## config.mk

```make
export PLATFORM = ihp-sg13g2
export DESIGN_NAME = serial_sub_ctrl_flat
export DESIGN_NICKNAME = d
export VERILOG_FILES = /design/src/rtl/serial_sub_ctrl_if.sv /design/src/rtl/serial_sub_ctrl.sv /design/src/flat_wrapper.sv
export SDC_FILE = /design/constraint.sdc
export NUM_CORES = 1
export LEC_CHECK = 0
export ABC_AREA = 0
export BUFFER_PORTS_ARGS = -buffer_cell sg13g2_buf_2
export CAP_MARGIN = 0
export CORE_MARGIN = 25
export CORE_UTILIZATION = 60
export CTS_CLUSTER_DIAMETER = 200
export DETAILED_ROUTE_END_ITERATION = 12
export HOLD_SLACK_MARGIN = 0.03
export PLACE_DENSITY = 0.95
export SLEW_MARGIN = 20
export SYNTH_ARGS = -nofsm -noshare
export SYNTH_HDL_FRONTEND = slang
export SYNTH_SLANG_ARGS = --single-unit
```

## constraint.sdc

```tcl
create_clock -name CLK -period 1.5 [get_ports CLK]
set_input_delay 0.075 -clock CLK [delete_from_list [all_inputs] [get_ports CLK]]
set_output_delay 0.075 -clock CLK [all_outputs]
set_load 0.005 [all_outputs]
```

## src/rtl/serial_sub_ctrl_if.sv

```systemverilog
// rtl/serial_sub_ctrl_if.sv - start/operand/result bundle for serial_sub_ctrl (SERIAL_SUB_CTRL_FLAGS_EN adds ZERO/NEG)
interface serial_sub_ctrl_if #(
    parameter int WIDTH = 8
);
    logic             START;
    logic [WIDTH-1:0] A;
    logic [WIDTH-1:0] B;
    logic             BUSY;
    logic             DONE;
    logic [WIDTH-1:0] DIFF;
    logic             BOUT;
`ifdef SERIAL_SUB_CTRL_FLAGS_EN
    logic             ZERO;
    logic             NEG;

    modport master (output START, A, B, input BUSY, DONE, DIFF, BOUT, ZERO, NEG);
    modport slave  (input START, A, B, output BUSY, DONE, DIFF, BOUT, ZERO, NEG);
`else
    modport master (output START, A, B, input BUSY, DONE, DIFF, BOUT);
    modport slave  (input START, A, B, output BUSY, DONE, DIFF, BOUT);
`endif
endinterface

```

## src/rtl/serial_sub_ctrl.sv

```systemverilog
// rtl/serial_sub_ctrl.sv - bit-serial LSB-first subtractor (A-B), optional ZERO/NEG flags via SERIAL_SUB_CTRL_FLAGS_EN
module serial_sub_ctrl #(
    parameter int WIDTH = 8
) (
    input  logic              CLK,
    input  logic              RST,
    serial_sub_ctrl_if.slave  bus
);
    localparam int CW = $clog2(WIDTH);

    typedef enum logic [1:0] {IDLE, RUN, FIN} state_t;

    state_t           state_q, state_d;
    logic [WIDTH-1:0] a_sh_q, a_sh_d;
    logic [WIDTH-1:0] b_sh_q, b_sh_d;
    logic [WIDTH-1:0] res_q, res_d;
    logic [WIDTH-1:0] diff_q, diff_d;
    logic             bout_q, bout_d;
    logic             brw_q, brw_d;
    logic [CW-1:0]    cnt_q, cnt_d;
`ifdef SERIAL_SUB_CTRL_FLAGS_EN
    logic             zero_q, zero_d;
    logic             neg_q, neg_d;
`endif

    logic             last_bit;
    logic             hs1_d, hs1_b, hs2_b;
    logic             bit_d, bit_bout;
    logic [WIDTH-1:0] res_next;

    assign last_bit = (cnt_q == CW'(WIDTH - 1));

    // Two chained half-subtractors: a-b, then subtract the incoming borrow.
    assign hs1_d    = a_sh_q[0] ^ b_sh_q[0];
    assign hs1_b    = ~a_sh_q[0] & b_sh_q[0];
    assign bit_d    = hs1_d ^ brw_q;
    assign hs2_b    = ~hs1_d & brw_q;
    assign bit_bout = hs1_b | hs2_b;
    assign res_next = {bit_d, res_q[WIDTH-1:1]};

    always_ff @(posedge CLK) begin
        if (RST) begin
            state_q <= IDLE;
            a_sh_q  <= '0;
            b_sh_q  <= '0;
            res_q   <= '0;
            diff_q  <= '0;
            bout_q  <= 1'b0;
            brw_q   <= 1'b0;
            cnt_q   <= '0;
`ifdef SERIAL_SUB_CTRL_FLAGS_EN
            zero_q  <= 1'b0;
            neg_q   <= 1'b0;
`endif
        end else begin
            state_q <= state_d;
            a_sh_q  <= a_sh_d;
            b_sh_q  <= b_sh_d;
            res_q   <= res_d;
            diff_q  <= diff_d;
            bout_q  <= bout_d;
            brw_q   <= brw_d;
            cnt_q   <= cnt_d;
`ifdef SERIAL_SUB_CTRL_FLAGS_EN
            zero_q  <= zero_d;
            neg_q   <= neg_d;
`endif
        end
    end

    always_comb begin
        state_d = state_q;
        case (state_q)
            IDLE:    if (bus.START) state_d = RUN;
            RUN:     if (last_bit)  state_d = FIN;
            FIN:     state_d = IDLE;
            default: state_d = IDLE;
        endcase
    end

    always_comb begin
        a_sh_d = a_sh_q;
        b_sh_d = b_sh_q;
        res_d  = res_q;
        diff_d = diff_q;
        bout_d = bout_q;
        brw_d  = brw_q;
        cnt_d  = cnt_q;
`ifdef SERIAL_SUB_CTRL_FLAGS_EN
        zero_d = zero_q;
        neg_d  = neg_q;
`endif
        case (state_q)
            IDLE: begin
                if (bus.START) begin
                    a_sh_d = bus.A;
                    b_sh_d = bus.B;
                    brw_d  = 1'b0;
                    cnt_d  = '0;
                end
            end
            RUN: begin
                a_sh_d = {1'b0, a_sh_q[WIDTH-1:1]};
                b_sh_d = {1'b0, b_sh_q[WIDTH-1:1]};
                res_d  = res_next;
                brw_d  = bit_bout;
                // Counter parks on the last index instead of wrapping.
                if (!last_bit) begin
                    cnt_d = cnt_q + CW'(1);
                end else begin
                    diff_d = res_next;
                    bout_d = bit_bout;
`ifdef SERIAL_SUB_CTRL_FLAGS_EN
                    zero_d = (res_next == '0);
                    // Differing signs: A<B exactly when A is negative; else the result sign.
                    neg_d  = hs1_d ? a_sh_q[0] : bit_d;
`endif
                end
            end
            default: ;
        endcase
    end

    always_comb begin
        bus.BUSY = (state_q == RUN);
        bus.DONE = (state_q == FIN);
        bus.DIFF = diff_q;
        bus.BOUT = bout_q;
`ifdef SERIAL_SUB_CTRL_FLAGS_EN
        bus.ZERO = zero_q;
        bus.NEG  = neg_q;
`endif
    end
endmodule

```

## src/flat_wrapper.sv

```systemverilog
// flat-port wrapper written by rule: the top's interface ports become plain ports
module serial_sub_ctrl_flat 
#(
    parameter int WIDTH = 8
)
  (CLK, RST, bus_START, bus_A, bus_B, bus_BUSY, bus_DONE, bus_DIFF, bus_BOUT);
  serial_sub_ctrl_if #(.WIDTH(WIDTH)) bus_i ();
  input  logic CLK;
  input  logic RST;
  input wire logic [$bits(bus_i.START)-1:0] bus_START;
  input wire logic [$bits(bus_i.A)-1:0] bus_A;
  input wire logic [$bits(bus_i.B)-1:0] bus_B;
  output wire logic [$bits(bus_i.BUSY)-1:0] bus_BUSY;
  output wire logic [$bits(bus_i.DONE)-1:0] bus_DONE;
  output wire logic [$bits(bus_i.DIFF)-1:0] bus_DIFF;
  output wire logic [$bits(bus_i.BOUT)-1:0] bus_BOUT;
  assign bus_i.START = bus_START;
  assign bus_i.A = bus_A;
  assign bus_i.B = bus_B;
  assign bus_BUSY = bus_i.BUSY;
  assign bus_DONE = bus_i.DONE;
  assign bus_DIFF = bus_i.DIFF;
  assign bus_BOUT = bus_i.BOUT;
  serial_sub_ctrl #(.WIDTH(WIDTH)) u_core (.CLK(CLK), .RST(RST), .bus(bus_i));
endmodule
```

==> flow_summary.json <==
{
  "status": "finished, final reports clean",
  "dieArea_sq_um": 15300,
  "path_cells": "nand2b_1 -> buf_1 -> buf_1 -> mux2_1 -> nor2_1 -> nor3_1",
  "max_freq_mhz": 747,
  "finalSetupViolations": 0,
  "crit_fanout": 8,
  "cts_tree": "built",
  "syn_inst": 190,
  "whs_path_depth": 3,
  "coreArea_sq_um": 5270,
  "path_class": "reg2reg",
  "clock_latency_ns": 0.22,
  "synth_compound_area_frac": 0.0703,
  "drv_slew": 0,
  "p_leak_nw": 104,
  "worstHoldPathType": "in2reg",
  "wl_per_cell_um": 21.6,
  "io_buffers": 29,
  "relSlewSlack": 0.884,
  "grt-ovfl-total": 0,
  "pin_count": 30,
  "cp_common_cell": "buf_1",
  "antenna_cells": 0,
  "place_worst_setup_slack_ns": 0.188,
  "numClockSinks": 38,
  "yosysWarningCount": 1,
  "synth_cell_types": 22,
  "syn_avg_cell_area_sq_um": 17.2,
  "yosys.area_share.simple": 0.230,
  "ys_ff_latch": 38,
  "layout-drive-gt1-share": 0.154,
  "htreeDepth": 3,
  "worstPathArrival_ns": 1.44,
  "dp_hpwl_mm": 4.60,
  "irDropWorstVdd_mv": 4.73,
  "drt_iter0_drc": 70,
  "final_cell_area_sq_um": 3970,
  "worstMarginPinSlew_ns": 0.291,
  "viasPerCell": 5.40,
  "skew_ns": 0.00464,
  "drc": 0,
  "drt_pass1_iterations": 4,
  "wl_metal4_um": 105,
  "final_cell_mix": "39 x nor2_1, 38 x dfrbpq_1, 38 x tiehi, 32 x nand2_1, 30 x buf_2",
  "die_y_um": 124,
  "slowest_delay_ns": 0.25,
  "grt_max_degree": 9,
  "crit_required_ns": 1.60,
  "grt_pass1_wl_mm": 9.72,
  "cts_resized": 0,
  "power.density_nw_per_um2": 513,
  "cp-start-kind": "register",
  "layout_commonest_cell": "nor2_1",
  "finalCritPeriodShare": 0.892,
  "muxShareOfSynthArea": 0.0776,
  "grt_pass1_vias": 1547,
  "utilization": 0.753,
  "place.gp.congestion": 0.486,
  "period_needed_ns": 1.34,
  "fanout_violations": 0,
  "ant_nets": 0,
  "endpoint_kind": "register",
  "path_clk_slew_ns": 0.04,
  "syn_area_sq_um": 3270,
  "fin_tns_setup_ns": 0,
  "routed-wl-metal3_mm": 2.31,
  "n_fill_cell": 228,
  "syn2layout_area_growth_pct": 21.2,
  "start_util": 0.621,
  "cts_buffer_depth": 2,
  "cts_inserted_buffers": 9,
  "dieWidth_um": 124,
  "cts-root-buf": "buf_4",
  "nNetsFinal": 291,
  "synth_comb_area_leader": "simple AND/OR/NAND/NOR gates",
  "synthXorXnorAreaFrac": 0.00886,
  "max_cap_violations": 0,
  "seq_area_frac_synth": 0.568,
  "rsz0062_at_grt": "false",
  "wl_metal2_mm": 3.47,
  "cpMaxStageDelayCell": "dfrbpq_1",
  "grt.total_usage": 0.0569,
  "cts_setup_buffers": 0,
  "ff2ff_path_depth": 6,
  "antenna_found_initial": 0,
  "timing.final.ws_setup_ns": 0.162,
  "tap_cells": 0,
  "rows": 19,
  "hold_violations": 0,
  "place_area_sq_um": 3800,
  "whs_ns": 0.0390,
  "totalWireLength_mm": 5.88,
  "num_vias": 1469
}
[cells by family (layout without fill, tap and decap cells)]
family | count (synthesis) | after routing
buffers and inverters | 15 | 60
DFF | 38 | 38
and+or+nand+nor | 96 | 96
muxes | 14 | 14
xor gates and xnor gates | 2 | 2
other | 1 | 38
AOI/OAI and AO/OA | 24 | 24
[cell type report]
cell class / instances / area [sq um] / area share
clock inverter: 2 / 10.9 / 0.00274
timing repair buffer: 46 / 406 / 0.102
clock buffer: 9 / 131 / 0.0329
sequential: 38 / 1860 / 0.469
multi-input combinational: 136 / 1270 / 0.319
inverter: 3 / 18.1 / 0.00457
tie: 38 / 276 / 0.0695
[routing by layer]
metal,vias to the layer above,GRT usage,share of wire
Metal3,25,0.0755,0.39
Metal4,0,0,0.018
Metal5,-,0,0
Metal2,657,0.163,0.59
Metal1,787,-,-
[Yosys cell counts]
library cell / instances / area (sq um)
tiehi: 1 / 7.26
a221oi_1: 1 / 14.5
or2_1: 1 / 9.07
nor2b_1: 2 / 18.1
xnor2_1: 2 / 29.0
a22oi_1: 4 / 43.4
a21oi_1: 16 / 145
dfrbpq_1: 38 / 1860
inv_2: 1 / 7.26
buf_2: 3 / 27.2
buf_1: 5 / 36.3
mux2_1: 14 / 254
nand2b_1: 2 / 18.1
nor2_2: 1 / 10.9
inv_1: 2 / 10.9
nand4_1: 1 / 10.9
o21ai_1: 3 / 27.2
nor3_1: 17 / 154
nor2_1: 39 / 283
nor3_2: 1 / 16.3
buf_4: 4 / 58.1
nand2_1: 32 / 232
[flip-flops by register name, indices dropped and copies added, names as in the netlist]
register         count
u_core.a_sh_q        8
u_core.b_sh_q        8
u_core.bus.DIFF      8
u_core.res_q         7
u_core.cnt_q         3
u_core.state_q       2
u_core.brw_q         1
u_core.bus.BOUT      1
[power by group]
group	total (W)	internal (W)	switching (W)
clock	0.000445	0.000223	0.000221
sequential	0.00144	0.00142	0.0000189
combinational	0.000153	0.0000693	0.0000841
[worst max-delay path, delay by kind of cell (launching register included)]
family,cells,cell delay (ns)
buffers and inverters,2,0.47
DFF,1,0.25
muxes,1,0.21
and+or+nand+nor,3,0.28
[stage by stage]
stage / std cells / power (W)
2_1_floorplan: 227 / 0.00156
3_3_place_gp: 259 / 0.00159
3_5_place_dp: 259 / 0.00160
4_1_cts: 272 / 0.00204
5_1_grt: 272 / 0.00210
6_report: 272 / 0.00204
[repair_timing]
item	in CTS	in global routing
hold buffers	2	0
endpoints found under the setup margin	0	0
hold endpoints to repair	3	0
[path summary, 6_finish.rpt]
kind,to,slack [ns],from
hold reg to reg,u_core.bus.DIFF[6]$_SDFFE_PP0P_,0.30,u_core.bus.DIFF[6]$_SDFFE_PP0P_
hold / removal,u_core.b_sh_q[7]$_SDFFE_PP0P_,0.04,bus_B[7]
setup reg to reg,u_core.b_sh_q[6]$_SDFFE_PP0P_,0.16,u_core.state_q[1]$_SDFFE_PP0P_
setup / recovery,u_core.b_sh_q[6]$_SDFFE_PP0P_,0.16,u_core.state_q[1]$_SDFFE_PP0P_
Power figures use the tool's default switching activity.
